This design was run with modified .lib files in place of the original ASAP7 PDK's. Gate delays, capacitances and power were changed (see the excerpt below), so these are not the results of the original ASAP7. The PDK's .lef, .gds and wire RC files are unchanged.

[config.mk]
export PLATFORM = asap7
export DESIGN_NAME = sic_issue_queue_flat
export DESIGN_NICKNAME = d
export VERILOG_FILES = /design/src/rtl/sic_issue_queue_if.sv /design/src/rtl/sic_issue_queue.sv /design/src/flat_wrapper.sv
export SDC_FILE = /design/constraint.sdc
export NUM_CORES = 1
export LEC_CHECK = 0
export ABC_AREA = 1
export BC_NLDM_LIB_FILES = /design/modified/asap7sc7p5t_AO_RVT_FF_nldm_211120.lib /design/modified/asap7sc7p5t_INVBUF_RVT_FF_nldm_220122.lib /design/modified/asap7sc7p5t_OA_RVT_FF_nldm_211120.lib /design/modified/asap7sc7p5t_SIMPLE_RVT_FF_nldm_211120.lib /design/modified/asap7sc7p5t_SEQ_RVT_FF_nldm_220123.lib
export BUFFER_PORTS_ARGS = -buffer_cell BUFx4_ASAP7_75t_R
export CAP_MARGIN = 20
export CELL_PAD_IN_SITES_DETAIL_PLACEMENT = 1
export CELL_PAD_IN_SITES_GLOBAL_PLACEMENT = 2
export CORE_UTILIZATION = 40
export CORNER = BC
export CTS_BUF_LIST = BUFx4_ASAP7_75t_R BUFx8_ASAP7_75t_R BUFx16f_ASAP7_75t_R
export CTS_CLUSTER_DIAMETER = 8
export DETAILED_ROUTE_END_ITERATION = 7
export GPL_TIMING_DRIVEN = 0
export PLACE_DENSITY = 0.8
export SLEW_MARGIN = 20
export SYNTH_ARGS = -nofsm -noshare
export SYNTH_HDL_FRONTEND = slang
export SYNTH_SLANG_ARGS = --single-unit
[constraint.sdc]
# times in ps, capacitances in fF
create_clock -name clk -period 250 [get_ports clk]
set_input_delay 25 -clock clk [delete_from_list [all_inputs] [get_ports clk]]
set_output_delay 25 -clock clk [all_outputs]
set_load 2 [all_outputs]
[src/rtl/sic_issue_queue_if.sv]
// Issue-queue bus between an upstream decoder and the sub-SICs.
// Purpose: bundles the enqueue handshake, per-sub request/packet lanes,
//          flush and occupancy so the queue and its neighbours share one
//          definition of sic_packet_t.
// Signals: enq_valid/enq_ready/enq_pkt/enq_sub  enqueue handshake
//          sub_req[NUM_SUBS]                    per-sub req_instr
//          sub_pkt[NUM_SUBS]                    per-sub registered packet
//          flush                                discard everything queued
//          count                                occupied entries
// Modports: master = producer/consumer side, slave = the issue queue.
interface sic_issue_queue_if #(
  parameter int NUM_PHY_REGS = 64,
  parameter int NUM_ECRS     = 4,
  parameter int ID_WIDTH     = 8,
  parameter int DEPTH        = 4,
  parameter int NUM_SUBS     = 3
);
  localparam int PREG_W = (NUM_PHY_REGS > 1) ? $clog2(NUM_PHY_REGS) : 1;
  localparam int ECR_W  = (NUM_ECRS > 1) ? $clog2(NUM_ECRS) : 1;
  localparam int SUB_W  = (NUM_SUBS > 1) ? $clog2(NUM_SUBS) : 1;
  localparam int CNT_W  = $clog2(DEPTH + 1);

  typedef struct packed {
    logic              valid;
    logic [ID_WIDTH-1:0] id;
    logic [PREG_W-1:0] dst;
    logic [PREG_W-1:0] src1;
    logic [PREG_W-1:0] src2;
    logic [ECR_W-1:0]  ecr;
  } sic_packet_t;

  logic                         enq_valid;
  logic                         enq_ready;
  sic_packet_t                  enq_pkt;
  logic [SUB_W-1:0]             enq_sub;
  logic [NUM_SUBS-1:0]          sub_req;
  sic_packet_t [NUM_SUBS-1:0]   sub_pkt;
  logic                         flush;
  logic [CNT_W-1:0]             count;

  modport master (
    output enq_valid, enq_pkt, enq_sub, sub_req, flush,
    input  enq_ready, sub_pkt, count
  );

  modport slave (
    input  enq_valid, enq_pkt, enq_sub, sub_req, flush,
    output enq_ready, sub_pkt, count
  );
endinterface

[src/rtl/sic_issue_queue.sv]
// In-order issue buffer in front of the sub-SICs of one SIC.
// Purpose: queues decoded packets tagged with a target sub-unit and hands
//          the head packet to its sub-SIC as a one-cycle registered pulse
//          while that sub requests and is not already holding a pulse.
// Ports:   clk, rst_n (async active-low)
//          io (slave modport of sic_issue_queue_if): enqueue handshake,
//          per-sub req/packet lanes, flush, occupancy count.
module sic_issue_queue #(
  parameter int SIC_ID       = 0,
  parameter int NUM_PHY_REGS = 64,
  parameter int NUM_ECRS     = 4,
  parameter int ID_WIDTH     = 8,
  parameter int DEPTH        = 4,
  parameter int NUM_SUBS     = 3
) (
  input  logic               clk,
  input  logic               rst_n,
  sic_issue_queue_if.slave   io
);
  localparam int PREG_W = (NUM_PHY_REGS > 1) ? $clog2(NUM_PHY_REGS) : 1;
  localparam int ECR_W  = (NUM_ECRS > 1) ? $clog2(NUM_ECRS) : 1;
  localparam int SUB_W  = (NUM_SUBS > 1) ? $clog2(NUM_SUBS) : 1;
  localparam int PTR_W  = $clog2(DEPTH);
  localparam int CNT_W  = $clog2(DEPTH + 1);

  if (DEPTH < 2 || (DEPTH & (DEPTH - 1)) != 0) begin : g_bad_depth
    $error("sic_issue_queue: DEPTH must be a power of two >= 2");
  end
  if (NUM_SUBS < 1) begin : g_bad_subs
    $error("sic_issue_queue: NUM_SUBS must be >= 1");
  end

  // Same layout as the interface packet so whole-packet assignments line up.
  typedef struct packed {
    logic              valid;
    logic [ID_WIDTH-1:0] id;
    logic [PREG_W-1:0] dst;
    logic [PREG_W-1:0] src1;
    logic [PREG_W-1:0] src2;
    logic [ECR_W-1:0]  ecr;
  } pkt_t;

  pkt_t [DEPTH-1:0]       mem_q, mem_d;
  logic [DEPTH-1:0][SUB_W-1:0] sub_mem_q, sub_mem_d;
  logic [PTR_W-1:0]       rd_ptr_q, rd_ptr_d;
  logic [PTR_W-1:0]       wr_ptr_q, wr_ptr_d;
  logic [CNT_W-1:0]       count_q, count_d;
  pkt_t [NUM_SUBS-1:0]    sub_pkt_q, sub_pkt_d;

  logic             enq_ready;
  logic             enq_fire;
  logic             enq_store;
  logic             deq_fire;
  logic             req_hit;
  logic             busy_hit;
  logic [SUB_W-1:0] head_sub;
  pkt_t             head_out;

  // Parameters/bits that exist only for debug or are deliberately ignored.
  logic unused_bits;
  assign unused_bits = io.enq_pkt.valid ^ SIC_ID[0];

  // Full is decided from the occupancy count only, never from a same-cycle dequeue.
  assign enq_ready    = (count_q != CNT_W'(DEPTH));
  assign io.enq_ready = enq_ready;
  assign io.count     = count_q;
  assign io.sub_pkt   = sub_pkt_q;

  // Next-state logic: enqueue into the tail, dispatch the head when its sub
  // requests and has no pulse in flight; flush overrides everything.
  always_comb begin
    mem_d     = mem_q;
    sub_mem_d = sub_mem_q;
    rd_ptr_d  = rd_ptr_q;
    wr_ptr_d  = wr_ptr_q;
    count_d   = count_q;
    sub_pkt_d = '0;
    head_sub  = sub_mem_q[rd_ptr_q];
    head_out  = mem_q[rd_ptr_q];
    head_out.valid = 1'b1;
    req_hit   = 1'b0;
    busy_hit  = 1'b0;

    for (int i = 0; i < NUM_SUBS; i++) begin
      if (head_sub == SUB_W'(i)) begin
        req_hit  = io.sub_req[i];
        busy_hit = sub_pkt_q[i].valid;
      end
    end

    enq_fire  = io.enq_valid && enq_ready && !io.flush;
    // Out-of-range targets complete the handshake but are dropped on the floor.
    enq_store = enq_fire && ({1'b0, io.enq_sub} < (SUB_W + 1)'(NUM_SUBS));
    deq_fire  = (count_q != '0) && !io.flush && req_hit && !busy_hit;

    if (io.flush) begin
      rd_ptr_d = '0;
      wr_ptr_d = '0;
      count_d  = '0;
    end else begin
      if (enq_store) begin
        mem_d[wr_ptr_q]     = io.enq_pkt;
        sub_mem_d[wr_ptr_q] = io.enq_sub;
        wr_ptr_d            = wr_ptr_q + PTR_W'(1);
      end
      if (deq_fire) begin
        for (int i = 0; i < NUM_SUBS; i++) begin
          if (head_sub == SUB_W'(i)) begin
            sub_pkt_d[i] = head_out;
          end
        end
        rd_ptr_d = rd_ptr_q + PTR_W'(1);
      end
      count_d = count_q + CNT_W'(enq_store) - CNT_W'(deq_fire);
    end
  end

  // State register; entry storage is cleared too so reset leaves no stale data.
  always_ff @(posedge clk or negedge rst_n) begin
    if (!rst_n) begin
      mem_q     <= '0;
      sub_mem_q <= '0;
      rd_ptr_q  <= '0;
      wr_ptr_q  <= '0;
      count_q   <= '0;
      sub_pkt_q <= '0;
    end else begin
      mem_q     <= mem_d;
      sub_mem_q <= sub_mem_d;
      rd_ptr_q  <= rd_ptr_d;
      wr_ptr_q  <= wr_ptr_d;
      count_q   <= count_d;
      sub_pkt_q <= sub_pkt_d;
    end
  end
endmodule

[src/flat_wrapper.sv]
// flat-port wrapper written by rule: the top's interface ports become plain ports
module sic_issue_queue_flat 
#(
  parameter int SIC_ID       = 0,
  parameter int NUM_PHY_REGS = 64,
  parameter int NUM_ECRS     = 4,
  parameter int ID_WIDTH     = 8,
  parameter int DEPTH        = 4,
  parameter int NUM_SUBS     = 3
)
  (clk, rst_n, io_enq_valid, io_enq_pkt, io_enq_sub, io_sub_req, io_flush, io_enq_ready, io_sub_pkt, io_count);
  sic_issue_queue_if #(.NUM_PHY_REGS(NUM_PHY_REGS), .NUM_ECRS(NUM_ECRS), .ID_WIDTH(ID_WIDTH), .DEPTH(DEPTH), .NUM_SUBS(NUM_SUBS)) io_i ();
  input  logic clk;
  input  logic rst_n;
  input wire logic [$bits(io_i.enq_valid)-1:0] io_enq_valid;
  input wire logic [$bits(io_i.enq_pkt)-1:0] io_enq_pkt;
  input wire logic [$bits(io_i.enq_sub)-1:0] io_enq_sub;
  input wire logic [$bits(io_i.sub_req)-1:0] io_sub_req;
  input wire logic [$bits(io_i.flush)-1:0] io_flush;
  output wire logic [$bits(io_i.enq_ready)-1:0] io_enq_ready;
  output wire logic [$bits(io_i.sub_pkt)-1:0] io_sub_pkt;
  output wire logic [$bits(io_i.count)-1:0] io_count;
  assign io_i.enq_valid = io_enq_valid;
  assign io_i.enq_pkt = io_enq_pkt;
  assign io_i.enq_sub = io_enq_sub;
  assign io_i.sub_req = io_sub_req;
  assign io_i.flush = io_flush;
  assign io_enq_ready = io_i.enq_ready;
  assign io_sub_pkt = io_i.sub_pkt;
  assign io_count = io_i.count;
  sic_issue_queue #(.SIC_ID(SIC_ID), .NUM_PHY_REGS(NUM_PHY_REGS), .NUM_ECRS(NUM_ECRS), .ID_WIDTH(ID_WIDTH), .DEPTH(DEPTH), .NUM_SUBS(NUM_SUBS)) u_core (.clk(clk), .rst_n(rst_n), .io(io_i));
endmodule
[asap7_excerpts/config.mk]
# Some lines of asap7/config.mk
# The design's config.mk overrides what is set with ?=.
export DONT_USE_CELLS          = *x1p*_ASAP7* *xp*_ASAP7*
export DONT_USE_CELLS          += SDF* ICG*
export MIN_ROUTING_LAYER       ?= M2
export MIN_CLK_ROUTING_LAYER   ?= M4
export MAX_ROUTING_LAYER       ?= M7
[asap7_excerpts/tech.lef]
# Some lines of asap7/lef/asap7_tech_1x_201209.lef
LAYER M1
  TYPE ROUTING ;
  DIRECTION VERTICAL ;
  PITCH 0.036 ;
  WIDTH 0.018 ;
END M1
LAYER M2
  TYPE ROUTING ;
  DIRECTION HORIZONTAL ;
  WIDTH 0.018 ;
  PITCH 0.045 0.036 ;
END M2
LAYER M3
  TYPE ROUTING ;
  DIRECTION VERTICAL ;
  PITCH 0.036 ;
  WIDTH 0.018 ;
END M3
LAYER M4
  TYPE ROUTING ;
  DIRECTION HORIZONTAL ;
  PITCH 0.048 ;
  WIDTH 0.024 ;
END M4
LAYER M5
  TYPE ROUTING ;
  DIRECTION VERTICAL ;
  PITCH 0.048 ;
  WIDTH 0.024 ;
END M5
LAYER M6
  TYPE ROUTING ;
  DIRECTION HORIZONTAL ;
  PITCH 0.064 ;
  WIDTH 0.032 ;
END M6
LAYER M7
  TYPE ROUTING ;
  DIRECTION VERTICAL ;
  PITCH 0.064 ;
  WIDTH 0.032 ;
  TYPE ROUTING ;
  DIRECTION VERTICAL ;
END M7
# Some lines of asap7/lef/asap7sc7p5t_28_R_1x_220121a.lef
SITE asap7sc7p5t
  CLASS CORE ;
  SIZE 0.054 BY 0.270 ;
END asap7sc7p5t
[asap7_excerpts/setRC.tcl]
# Some lines of asap7/setRC.tcl
# Resistance in kohm and capacitance in fF, per um of wire. Final timing uses extracted values instead.
set_layer_rc -layer M2 -resistance 4.62311E-02 -capacitance 1.84542E-01
set_layer_rc -layer M3 -resistance 3.63251E-02 -capacitance 1.53955E-01
set_layer_rc -layer M4 -resistance 2.03083E-02 -capacitance 1.89434E-01
set_layer_rc -layer M5 -resistance 1.93005E-02 -capacitance 1.71593E-01
set_layer_rc -layer M6 -resistance 1.18619E-02 -capacitance 1.76146E-01
set_layer_rc -layer M7 -resistance 1.25311E-02 -capacitance 1.47030E-01
set_wire_rc -signal -resistance 3.23151E-02 -capacitance 1.73323E-01
set_wire_rc -clock -resistance 5.13971E-02 -capacitance 1.44549E-01
[asap7_excerpts/modified/cells.lib]
/* modified .lib: these are not the original PDK's values */
/* An excerpt, not the whole library; the values are the modified ones that the flow read. It holds,
   for a selection of cell families, the type with the most total area after synthesis. Some cells
   of the worst setup path after layout are included. Delay tables are given for some arcs of that
   path, cut to the rows and columns near its slews and loads. Where several tables fit an arc's
   edges, the slowest sets its delay; tables that set no delay on this path are left out. Further
   tables are examples, with their first few index points only. All files have the units and
   conditions of the first. Other cells, attributes and tables are omitted. */
/* /design/modified/asap7sc7p5t_AO_RVT_FF_nldm_211120.lib (modified) */
library (asap7sc7p5t_AO_RVT_FF_nldm_211120) {
  delay_model : table_lookup;
  capacitive_load_unit (1,ff);
  leakage_power_unit : "1pW";
  time_unit : "1ps";
  voltage_unit : "1V";
  nom_voltage : 0.77;
  lu_table_template (delay_template_7x7_x1) {
    variable_1 : input_net_transition;
    variable_2 : total_output_net_capacitance;
  }
  power_lut_template (power_template_7x7_x1) {
    variable_1 : input_transition_time;
    variable_2 : total_output_net_capacitance;
  }
  cell (AO21x1_ASAP7_75t_R) {
    area : 0.08748;
    leakage_power () {
      value : 122.202;
    }
    pin (Y) {
      direction : output;
      function : "(A1 * A2) + (B)";
      timing () {
        related_pin : "A1";
        timing_sense : positive_unate;
        timing_type : combinational;
        cell_rise (delay_template_7x7_x1) {
          index_1 ("5, 10, 20");
          index_2 ("0.72, 1.44, 2.88");
          values ( \
            "14.7666, 17.4907, 22.37", \
            "15.818, 18.5466, 23.4194", \
            "17.5589, 20.3374, 25.262" \
          );
        }
      }
      internal_power () {
        related_pin : "B";
        when : "(!A1 * !A2)";
        rise_power (power_template_7x7_x1) {
          index_1 ("5, 10");
          index_2 ("0.72, 1.44");
          values ( \
            "0.107124, 0.112164", \
            "0.101981, 0.106127" \
          );
        }
      }
    }
    pin (A1) {
      direction : input;
      capacitance : 0.613808;
    }
    pin (A2) {
      direction : input;
      capacitance : 0.627831;
    }
    pin (B) {
      direction : input;
      capacitance : 0.628118;
    }
  }
}
/* /design/modified/asap7sc7p5t_INVBUF_RVT_FF_nldm_220122.lib (modified) */
library (asap7sc7p5t_INVBUF_RVT_FF_nldm_211120) {
  lu_table_template (delay_template_7x7_x1) {
    variable_1 : input_net_transition;
    variable_2 : total_output_net_capacitance;
  }
  cell (BUFx12f_ASAP7_75t_R) {
    area : 0.26244;
    pin (Y) {
      direction : output;
      function : "A";
      timing () {
        related_pin : "A";
        timing_sense : positive_unate;
        timing_type : combinational;
        cell_fall (delay_template_7x7_x1) {
          index_1 ("5, 10, 20");
          index_2 ("5.76, 11.52");
          values ( \
            "11.5169, 13.159", \
            "13.0235, 14.6668", \
            "15.8528, 17.5088" \
          );
        }
      }
    }
    pin (A) {
      direction : input;
      capacitance : 2.6798;
    }
  }
  cell (BUFx2_ASAP7_75t_R) {
    area : 0.0729;
    leakage_power () {
      value : 77.411;
    }
    pin (Y) {
      direction : output;
      function : "A";
    }
    pin (A) {
      direction : input;
      capacitance : 0.594353;
    }
  }
  cell (INVx1_ASAP7_75t_R) {
    area : 0.04374;
    leakage_power () {
      value : 32.29;
    }
    pin (Y) {
      direction : output;
      function : "!A";
    }
    pin (A) {
      direction : input;
      capacitance : 0.581159;
    }
  }
  cell (INVx2_ASAP7_75t_R) {
    area : 0.05832;
    pin (Y) {
      direction : output;
      function : "!A";
      timing () {
        related_pin : "A";
        timing_sense : negative_unate;
        timing_type : combinational;
        cell_fall (delay_template_7x7_x1) {
          index_1 ("5, 10");
          index_2 ("1.44, 2.88");
          values ( \
            "4.07158, 5.64602", \
            "5.0859, 7.00724" \
          );
        }
      }
    }
    pin (A) {
      direction : input;
      capacitance : 1.12238;
    }
  }
}
/* /design/modified/asap7sc7p5t_OA_RVT_FF_nldm_211120.lib (modified) */
library (asap7sc7p5t_OA_RVT_FF_nldm_211120) {
  lu_table_template (delay_template_7x7_x1) {
    variable_1 : input_net_transition;
    variable_2 : total_output_net_capacitance;
  }
  cell (OAI21x1_ASAP7_75t_R) {
    area : 0.11664;
    leakage_power () {
      value : 133.699;
    }
    pin (Y) {
      direction : output;
      function : "(!A1 * !A2) + (!B)";
      timing () {
        related_pin : "A2";
        timing_sense : negative_unate;
        timing_type : combinational;
        cell_rise (delay_template_7x7_x1) {
          index_1 ("5, 10, 20");
          index_2 ("0.72, 1.44, 2.88");
          values ( \
            "7.54627, 9.4054, 13.0622", \
            "8.70897, 10.5945, 14.2675", \
            "10.5161, 12.6698, 16.6407" \
          );
        }
      }
    }
    pin (A1) {
      direction : input;
      capacitance : 1.1029;
    }
    pin (A2) {
      direction : input;
      capacitance : 0.960239;
    }
    pin (B) {
      direction : input;
      capacitance : 1.22721;
    }
  }
}
/* /design/modified/asap7sc7p5t_SIMPLE_RVT_FF_nldm_211120.lib (modified) */
library (asap7sc7p5t_SIMPLE_RVT_FF_nldm_250407) {
  lu_table_template (delay_template_7x7) {
    variable_1 : input_net_transition;
    variable_2 : total_output_net_capacitance;
  }
  power_lut_template (power_template_7x7) {
    variable_1 : input_transition_time;
    variable_2 : total_output_net_capacitance;
  }
  cell (AND2x2_ASAP7_75t_R) {
    area : 0.08748;
    cell_leakage_power : 75.8533;
    leakage_power () {
      value : 75.8533;
    }
    pin (Y) {
      direction : output;
      function : "(A * B)";
      timing () {
        related_pin : "A";
        timing_sense : positive_unate;
        timing_type : combinational;
        cell_rise (delay_template_7x7) {
          index_1 ("5, 10, 20");
          index_2 ("1.44, 2.88");
          values ( \
            "10.7017, 12.5341", \
            "11.416, 13.2467", \
            "12.6908, 14.5312" \
          );
        }
      }
    }
    pin (A) {
      direction : input;
      capacitance : 0.559872;
    }
    pin (B) {
      direction : input;
      capacitance : 0.571241;
    }
  }
  cell (FAx1_ASAP7_75t_R) {
    area : 0.20412;
    cell_leakage_power : 234.142;
    leakage_power () {
      value : 234.142;
    }
    pin (CON) {
      direction : output;
      function : "(!A * !B) + (!A * !CI) + (!B * !CI)";
    }
    pin (SN) {
      direction : output;
      function : "(A * B * !CI) + (A * !B * CI) + (!A * B * CI) + (!A * !B * !CI)";
      timing () {
        related_pin : "CON";
        timing_sense : negative_unate;
        timing_type : combinational_fall;
        when : "(A * B * !CI)";
        cell_fall (delay_template_7x7) {
          index_1 ("10, 20, 40");
          index_2 ("0.72, 1.44");
          values ( \
            "9.40009, 11.9438", \
            "11.8744, 15.0967", \
            "14.9348, 19.261" \
          );
        }
      }
    }
    pin (A) {
      direction : input;
      capacitance : 1.69592;
    }
    pin (B) {
      direction : input;
      capacitance : 1.86084;
    }
    pin (CI) {
      direction : input;
      capacitance : 1.37057;
    }
  }
  cell (NAND2x1_ASAP7_75t_R) {
    area : 0.08748;
    cell_leakage_power : 60.6089;
    leakage_power () {
      value : 60.6089;
    }
    pin (Y) {
      direction : output;
      function : "(!A) + (!B)";
      timing () {
        related_pin : "A";
        timing_sense : negative_unate;
        timing_type : combinational;
        cell_rise (delay_template_7x7) {
          index_1 ("5, 10");
          index_2 ("0.72, 1.44, 2.88");
          values ( \
            "8.99573, 11.3184, 15.8332", \
            "10.897, 13.2335, 17.7791" \
          );
        }
      }
    }
    pin (A) {
      direction : input;
      capacitance : 1.07898;
    }
    pin (B) {
      direction : input;
      capacitance : 1.08055;
    }
  }
  cell (NOR2x1_ASAP7_75t_R) {
    area : 0.08748;
    cell_leakage_power : 53.6713;
    leakage_power () {
      value : 53.6713;
    }
    pin (Y) {
      direction : output;
      function : "(!A * !B)";
      timing () {
        related_pin : "B";
        timing_sense : negative_unate;
        timing_type : combinational;
        cell_rise (delay_template_7x7) {
          index_1 ("10, 20");
          index_2 ("0.72, 1.44, 2.88");
          values ( \
            "5.36605, 6.88397, 9.66936", \
            "6.65669, 8.68882, 11.9489" \
          );
        }
      }
      internal_power () {
        related_pin : "B";
        rise_power (power_template_7x7) {
          index_1 ("5, 10, 20");
          index_2 ("0.72, 1.44");
          values ( \
            "0.530327, 0.542583", \
            "0.516701, 0.526865", \
            "0.514293, 0.51945" \
          );
        }
      }
    }
    pin (A) {
      direction : input;
      capacitance : 1.02407;
    }
    pin (B) {
      direction : input;
      capacitance : 1.03794;
    }
  }
  cell (TIEHIx1_ASAP7_75t_R) {
    area : 0.04374;
    cell_leakage_power : 1.34916;
    leakage_power () {
      value : 1.34916;
    }
    pin (H) {
      direction : output;
      function : "1";
    }
  }
  cell (XOR2x2_ASAP7_75t_R) {
    area : 0.16038;
    cell_leakage_power : 239.734;
    leakage_power () {
      value : 239.734;
    }
    pin (Y) {
      direction : output;
      function : "(A * !B) + (!A * B)";
      timing () {
        related_pin : "B";
        timing_sense : non_unate;
        timing_type : combinational;
        cell_rise (delay_template_7x7) {
          index_1 ("10, 20");
          index_2 ("1.44, 2.88, 5.76, 11.52");
          values ( \
            "16.7588, 18.4917, 21.4414, 26.7463", \
            "18.7125, 20.444, 23.3951, 28.6971" \
          );
        }
      }
    }
    pin (A) {
      direction : input;
      capacitance : 0.796661;
    }
    pin (B) {
      direction : input;
      capacitance : 0.865392;
    }
  }
}
/* /design/modified/asap7sc7p5t_SEQ_RVT_FF_nldm_220123.lib (modified) */
library (asap7sc7p5t_SEQ_RVT_FF_nldm_220123) {
  lu_table_template (delay_template_7x7) {
    variable_1 : input_net_transition;
    variable_2 : total_output_net_capacitance;
  }
  power_lut_template (passive_power_template_7x1) {
    variable_1 : input_transition_time;
  }
  cell (DFFASRHQNx1_ASAP7_75t_R) {
    area : 0.37908;
    leakage_power () {
      value : 333.674;
    }
    pin (QN) {
      direction : output;
      function : "IQN";
      timing () {
        related_pin : "CLK";
        timing_sense : non_unate;
        timing_type : rising_edge;
        cell_fall (delay_template_7x7) {
          index_1 ("10, 20, 40");
          index_2 ("0.72, 1.44");
          values ( \
            "43.7628, 48.2746", \
            "46.9853, 51.49", \
            "51.7579, 56.2588" \
          );
        }
      }
    }
    pin (CLK) {
      direction : input;
      capacitance : 0.427679;
      internal_power () {
        when : "(!D * !RESETN * !SETN * !QN)";
        rise_power (passive_power_template_7x1) {
          index_1 ("5, 10, 20");
          values ( \
            "0.28767, 0.283508, 0.279476" \
          );
        }
      }
    }
    pin (D) {
      direction : input;
      capacitance : 0.529915;
    }
    pin (RESETN) {
      direction : input;
      capacitance : 0.682473;
    }
    pin (SETN) {
      direction : input;
      capacitance : 0.989791;
    }
    ff (IQN,IQNN) {
      clear : "!SETN";
      clocked_on : "CLK";
      next_state : "!D";
      preset : "!RESETN";
    }
  }
}
(results with the modified .lib)
## Yosys cells after proc, flatten, opt, wreduce, memory -nomap -nowiden

Cells that the tools add are included.

- Bits in registers: 218
- Input bits: 38
- Output and inout bits: 91
- Word-level logic and storage cells: 101

- Add/sub/neg operators: 4
- Magnitude comparators: 4
- Eq/ne operators: 3
- Mux-type cells: 26
- Bitwise operators: 1
- Reduce and logical (&&, ||, !) cells: 14

Operator list:

| operator | number |
|---|---|
| two-way mux 87 bit | 2 |
| bitwise mux 116 bit | 1 |
| two-way mux 29 bit | 4 |
| binary-select mux 29 bit (select 2 bit) | 1 |
| demux 29 bit (select 2 bit) | 1 |
| two-way mux 28 bit | 1 |
| two-way mux 2 bit | 6 |
| bitwise mux 8 bit | 1 |
| logical AND 1 bit | 7 |
| < comparator 2 x 3 -> 1 bit, second input constant | 2 |
| two-way mux 1 bit | 6 |
| adder 2 x 1 -> 2 bit, second input constant | 2 |
| binary-select mux 2 bit (select 2 bit) | 1 |
| demux 2 bit (select 2 bit) | 1 |
| nonzero test 2 bit | 2 |
| adder 3 x 1 -> 3 bit | 1 |
| two-way mux 3 bit | 1 |
| inequality test 3 bit, second input constant | 1 |
| nonzero test 3 bit | 1 |
| subtractor 3 x 1 -> 3 bit | 1 |
| == test 2 x 1 -> 1 bit, second input constant | 1 |
| == test 2 bit, second input constant | 1 |
| >= comparator 2 x 1 -> 1 bit, second input constant | 1 |
| logical NOT 1 bit | 2 |
| 4 further kinds | 4 |

## Longest topological paths before layout

- Word-level depth: 10
- Gate-level depth with buffers: 16
- Mapped depth without buffers: 15

## Worst setup path before layout

Ideal clock, no wire load.

- Path kind: register to register
- Start point: register u_core.rd_ptr_q[0]
- End point: register u_core.count_q[1] (netlist: u_core.io.count[1])
- Library setup time: 17.1 ps
- Arrival time: 209.1 ps
- Data required time: 232.9 ps
- Setup slack: 23.8 ps
- Stages on the path, launching flop included: 15
- Buffers on the path: 2
- Clock period less this slack: 226.2 ps
- Cells stage by stage: DFFASRHQNx1 -> BUFx6f -> BUFx12f -> AND2x2 -> NOR3x1 -> NOR2x2 -> NOR3x1 -> NOR2x1 -> INVx2 -> NOR3x1 -> NOR2x1 -> INVx2 -> NAND2x1 -> FAx1 -> NOR2x1

- Longest elaborated chain between the ends: 10
- Elaborated cells on any way between the ends: 16
- Classes of those cells: add/sub: 1; eq/ne: 2; mux: 9; reduce/logical: 4

Ends and longest elaborated chain:

| what | RTL line | source |
|---|---|---|
| from (decl) | sic_issue_queue.sv:45 | `logic [PTR_W-1:0] rd_ptr_q, rd_ptr_d;` |
| from (signal assigned) | sic_issue_queue.sv:130 | `rd_ptr_q <= rd_ptr_d;` |
| binary-select mux 2 bit (select 2 bit) * | sic_issue_queue.sv:78 | `head_sub = sub_mem_q[rd_ptr_q];` |
| two-way mux 2 bit (not written as such) * | sic_issue_queue.sv:78 |  |
| logical NOT 2 bit | sic_issue_queue.sv:85 | `if (head_sub == SUB_W'(i)) begin` |
| two-way mux 1 bit (3 in a row) | sic_issue_queue.sv:85 |  |
| logical AND 1 bit / logical NOT 1 bit (equally long branches) | sic_issue_queue.sv:94 | `deq_fire = (count_q != '0) && !io.flush && req_hit && !busy_hit;` |
| logical AND 1 bit * | sic_issue_queue.sv:94 |  |
| subtractor 3 x 1 -> 3 bit * | sic_issue_queue.sv:114 | `count_d = count_q + CNT_W'(enq_store) - CNT_W'(deq_fire);` |
| two-way mux 3 bit * | sic_issue_queue.sv:96 | `if (io.flush) begin` |
| via u_core.count_d[1] | sic_issue_queue.sv:47 | `logic [CNT_W-1:0] count_q, count_d;` |
| to (signal assigned) | sic_issue_queue.sv:132 | `count_q <= count_d;` |
| to (decl) | sic_issue_queue.sv:47 |  |

Mark *: on every way through the listed nets, which the timed path passes. The rest lies on a longest branch. The select of a mux whose other input is x is not followed.
A chain may end at the register's enable or synchronous reset.

## Worst setup path after layout

Same ends and word-level chain as after synthesis.

## Use of the excerpt's cells after synthesis

Cells by type:

| cell | number | area (sq um) |
|---|---|---|
| DFFASRHQNx1 | 214 | 81.123 |
| AO21x1 | 234 | 20.470 |
| NOR2x1 | 142 | 12.422 |
| AND2x2 | 94 | 8.223 |
| INVx1 | 103 | 4.505 |
| BUFx2 | 39 | 2.843 |
| NAND2x1 | 32 | 2.799 |
| XOR2x2 | 4 | 0.642 |
| INVx2 | 6 | 0.350 |
| BUFx12f | 1 | 0.262 |
| OAI21x1 | 2 | 0.233 |
| FAx1 | 1 | 0.204 |
| TIEHIx1 | 1 | 0.044 |
| types not in the excerpt (10) | 44 | 5.263 |
| all cells | 917 | 139.385 |

## Cell delays on the worst setup path of the routed design

Extracted parasitics: loads include the wires, and delays are computed at the effective capacitance, not at the whole load.

- Path kind: register to register
- Launch clock arrival: 65.5 ps

Arc by arc:

| cell | arc | edge in and out | input wire delay (ps) | input transition (ps) | fanout | load capacitance (fF) | cell delay (ps) | arrival at the output (ps) |
|---|---|---|---|---|---|---|---|---|
| DFFASRHQNx1 | CLK -> QN | rise -> fall | 0.0 | 10.9 | 1 | 1.41 | 48.4 | 113.9 |
| BUFx6f | A -> Y | fall -> fall | 0.1 | 21.6 | 5 | 8.28 | 18.0 | 132.0 |
| BUFx12f | A -> Y | fall -> fall | 1.1 | 11.3 | 8 | 7.49 | 13.6 | 146.6 |
| OAI21x1 | A2 -> Y | fall -> rise | 1.1 | 8.0 | 1 | 1.05 | 9.1 | 156.8 |
| NOR2x1 | A -> Y | rise -> fall | 0.1 | 16.1 | 1 | 2.20 | 10.1 | 167.0 |
| NOR2x2 | B -> Y | fall -> rise | 0.2 | 12.4 | 5 | 7.41 | 10.8 | 178.0 |
| NOR3x1 | A -> Y | rise -> fall | 2.0 | 21.0 | 1 | 1.30 | 8.8 | 188.7 |
| NOR2x1 | B -> Y | fall -> rise | 0.2 | 13.7 | 1 | 1.19 | 6.9 | 195.9 |
| INVx2 | A -> Y | rise -> fall | 0.1 | 8.9 | 1 | 1.47 | 4.9 | 200.8 |
| NOR3x1 | C -> Y | fall -> rise | 0.1 | 5.5 | 3 | 2.59 | 10.0 | 210.9 |
| NOR2x1 | A -> Y | rise -> fall | 0.2 | 15.5 | 3 | 3.45 | 11.9 | 223.1 |
| XOR2x2 | B -> Y | fall -> rise | 0.6 | 17.1 | 2 | 3.08 | 20.0 | 243.7 |
| NOR2x2 | B -> Y | rise -> fall | 0.3 | 9.3 | 1 | 2.14 | 5.7 | 249.7 |
| FAx1 | B -> CON | fall -> rise | 0.2 | 8.1 | 1 | 1.01 | 18.7 | 268.6 |
| FAx1 | CON -> SN | rise -> fall | 0.0 | 34.9 | 1 | 1.17 | 16.6 | 285.2 |
| NOR2x1 | A -> Y | fall -> rise | 0.1 | 32.8 | 1 | 0.72 | 8.1 | 293.4 |

- Arrival time: 293.5 ps
- Data required time: 301.8 ps
- Setup slack: 8.3 ps

(results with the modified .lib)
==> reports/results.tsv <==
stage	metric	value	unit
place	number of port buffers	127	
layout	share of cells above drive strength 1	30.3	%
routing	antenna viol nets, final	0	
setup_path	Worst R2R Setup Slack	8	ps
timing	fin crit period	242	ps
global_route	GRT Util Overall	8.86	%
clock_tree	CTS Sinks	214	
clock_tree	TritonCTS clock tree	built	
setup_path	Setup crit end kind	flip-flop	
floorplanning	Boundary Pins	129	
timing	# setup viols final	0	
layout	Post-layout nets	1410	
worst_hold_path	HP Class	input port to async pin	
synth	Yosys top cell area share	58.2	%
setup_path	reg2reg start	u_core.rd_ptr_q[0]	
floorplanning	area of the core	342	sq um
routing	routed wire length	3.13	mm
setup_path	Top delay family on crit path	simple AND/OR/NAND/NOR gates	
pwr	register share of total power	38.4	%
routing	DRC	0	
timing	RSZ-0062 raised after global routing	yes	
routing	vias per cell	6.10	
layout	area delta synth->final	27.8	%
floorplanning	chip width	20.7	microns
place	pre-CTS setup slack	8.11	ps
clock_tree	clock tree buffer depth	3	
timing	Slew HR	40.2	%
timing	Worst-Margin Slew	191	ps
setup_path	Bufs and invs on worst path	3	
pwr	Leakage Power	110	nW
setup_path	CP Class	flip-flop to flip-flop	
clock_tree	clock latency on the worst-skew pair	67	ps
synth	Yosys top cell by area	DFFASRHQNx1	
job	max cap viols	0	
clock_tree	clock root cell	BUFx4	
pwr	Worst VDD drop	4980	uV
setup_path	CP arrival	294	ps
pwr	Power per Cell Area	23000	mW/mm^2
global_route	GRT overflow	0	
floorplanning	Die Y	20.7	microns
synth	ranking of synthesized cells by area	DFFASRHQNx1, AO21x1, NOR2x1	
timing	Final Max Tran Viols	0	
pwr	power share of the combinational group	40.5	%
global_route	largest net degree at the start of global routing	94	
setup_path	Crit Reg-Reg Endpoint	u_core.io.count[1]	
timing	Fin. Hold Viols	0	
pwr	Internal Power	2.60	mW
setup_path	required time worst endpoint	302	ps
synth	post-synthesis sequential area ratio	58.2	%
setup_path	Max stage delay on crit path	48	ps
timing	fin crit share	96.7	%
layout	flip-flop and latch area	81.1	sq um
global_route	vias in the first global route	9154	
global_route	first-pass GRT wire length	4.87	mm
clock_tree	CTS buffer count	23	
status	status	finished clean	
routing	via count	9279	
synth	synth warn	1	
setup_path	CP startpoint	u_core.rd_ptr_q[0]	
floorplanning	Starting Density	40.8	%
layout	Ant. Diodes	0	
pwr	Sw Ratio	36.6	%
layout	highest-count cells in the layout ignoring fill and taps	AO21x1, DFFASRHQNx1, TIEHIx1	
setup_path	sequence of cells on the critical path	BUFx6f, BUFx12f, OAI21x1, NOR2x1, NOR2x2, NOR3x1, NOR2x1, INVx2, NOR3x1, NOR2x1, XOR2x2, NOR2x2, FAx1, NOR2x1	
layout	# fillers	2359	
setup_path	crit-path most repeated cell	NOR2x1	
routing	1st-pass router iterations	4	
synth	synthesized flop and latch total	214	
setup_path	Crit path depth	14	
synth	syn avg cell area	0.152	sq um
routing	Starting DRT DRC Count	116	
pwr	Psw	1.50	mW
layout	Layout Utilization	52.1	%
place	HPWL Detailed	2.11	mm
synth	post-synthesis cell area	139	sq um
layout	multi-input logic area	48.8	sq um
setup_path	FF-to-FF path depth	14	
floorplanning	die area	427	sq um
timing	Worst Skew	4.94	ps
pwr	clock power share	21.1	%
synth	Yosys cell types	23	
synth	cells after synthesis	917	
setup_path	Critical Path Slowest Stage Cell	DFFASRHQNx1	
setup_path	CP Capture Point	u_core.io.count[1]	
timing	setup ws final	8.31	ps
timing	Fin Setup TNS	0	ps
clock_tree	CTS H-tree depth	1	
routing	Avg WL per Cell	2.06	microns
clock_tree	CTS clk-pin slew, worst paths	11	ps
place	routability cong.	0.551	
setup_path	critical path startpoint category	flip-flop	
floorplanning	Cell Rows	68	
setup_path	crit-path max FO	8	
timing	Peak Freq	4140	MHz
layout	most common cell after layout, fill and taps aside	AO21x1	
[power groups by stage]
stage | Sequential (mW) | Clock (mW) | Combinational, mW
floorplan | 1.57 | 0 | 1.30
global placement | 1.60 | 0 | 1.58
detailed placement | 1.60 | 0 | 1.60
CTS | 1.58 | 0.883 | 1.64
global route | 1.60 | 0.920 | 1.76
finish | 1.58 | 0.864 | 1.66
[worst register-to-register path, delay by kind of cell (launching register included)]
family / cells / stage delay (ps)
buffers and inverters: 3 / 38
XOR/XNOR: 1 / 21
AO/OA/AOI/OAI: 1 / 10
flip-flops: 1 / 48
AND/OR/NAND/NOR: 8 / 75
adder cells (fa/ha/maj): 1 / 36
[state kept, by name, indices dropped and copies added, names as in the netlist]
| register | cells |
|---|---|
| u_core.mem_q | 112 |
| u_core.io.sub_pkt | 87 |
| u_core.sub_mem_q | 8 |
| u_core.io.count | 3 |
| u_core.rd_ptr_q | 2 |
| u_core.wr_ptr_q | 2 |
[per-layer routing]
metal	global-route usage (%)	part of all wire, %	vias up	wire length, microns
M2	20.3	39	5206	1220
M6	0	0	0	0
M7	0	0	-	0
M4	2.00	7.1	89	222
M5	1.91	2.8	0	87
M1	-	-	3551	-
M3	19.0	51	433	1600
[cells by family after synthesis]
group / count (synthesis) / synth area share, %
xor+xnor: 5 / 0.575
buf+inv: 164 / 6.89
fa+ha+maj: 1 / 0.146
flops: 214 / 58.2
other cells: 1 / 0.0314
simple gates: 295 / 19.2
compound gates: 237 / 14.9
[through the flow]
step	instance area (sq um)	cells	hold WS (ps)	power (mW)
3_3_place_gp	166	1393	37.4	3.18
2_1_floorplan	149	1130	5.56	2.86
4_1_cts	177	1504	0.0226	4.10
3_5_place_dp	166	1395	30.7	3.20
6_report	178	1521	0.873	4.10
5_1_grt	178	1521	0.0437	4.27
[cells in the mapped netlist]
| cell type | number |
|---|---|
| AND3x1 | 12 |
| FAx1 | 1 |
| TIEHIx1 | 1 |
| XNOR2x2 | 1 |
| BUFx6f | 6 |
| INVx3 | 1 |
| BUFx3 | 8 |
| XOR2x2 | 4 |
| BUFx2 | 39 |
| AND2x2 | 94 |
| OA21x2 | 1 |
| INVx2 | 6 |
| NOR2x2 | 2 |
| AO21x1 | 234 |
| NOR3x1 | 11 |
| BUFx12f | 1 |
| NAND2x1 | 32 |
| AND3x2 | 1 |
| DFFASRHQNx1 | 214 |
| AND2x4 | 1 |
| INVx1 | 103 |
| NOR2x1 | 142 |
| OAI21x1 | 2 |
[what timing repair did]
| item | 4_1_cts | 5_1_grt |
|---|---|---|
| setup buffers | 0 | 4 |
| endpoints found under the setup margin | 0 | 2 |
| gates resized for setup | 0 | 3 |
| endpoints found under the hold margin | 227 | 26 |
| hold buffers | 70 | 13 |
[how the worst min path moves through the flow]
| stage | from | to | slack (ps) |
|---|---|---|---|
| 3_3_place_gp | io_flush | u_core.io.count[2] | 37 |
| 6_report | rst_n | u_core.io.sub_pkt[85] | 0.9 |
| 3_5_place_dp | rst_n | u_core.io.sub_pkt[85] | 31 |
| 2_1_floorplan | rst_n | u_core.io.count[0] | 6 |
| 5_1_grt | io_enq_pkt[0] | u_core.mem_q[29] | 0.04 |
| 4_1_cts | io_enq_pkt[15] | u_core.mem_q[102] | 0.02 |
[final cells by class]
class                   count  share of cell area (%)
multi-input cells         538                    27.4
well taps                 136                    2.23
repair buffers            216                    11.3
plain buffers              54                    2.63
inverters                 110                    2.77
flip-flops and latches    214                    45.5
clock inverters            12                   0.401
clock buffers              27                    2.53
tie cells                 214                    5.25
Note: power is estimated with default switching activity, not from simulation.
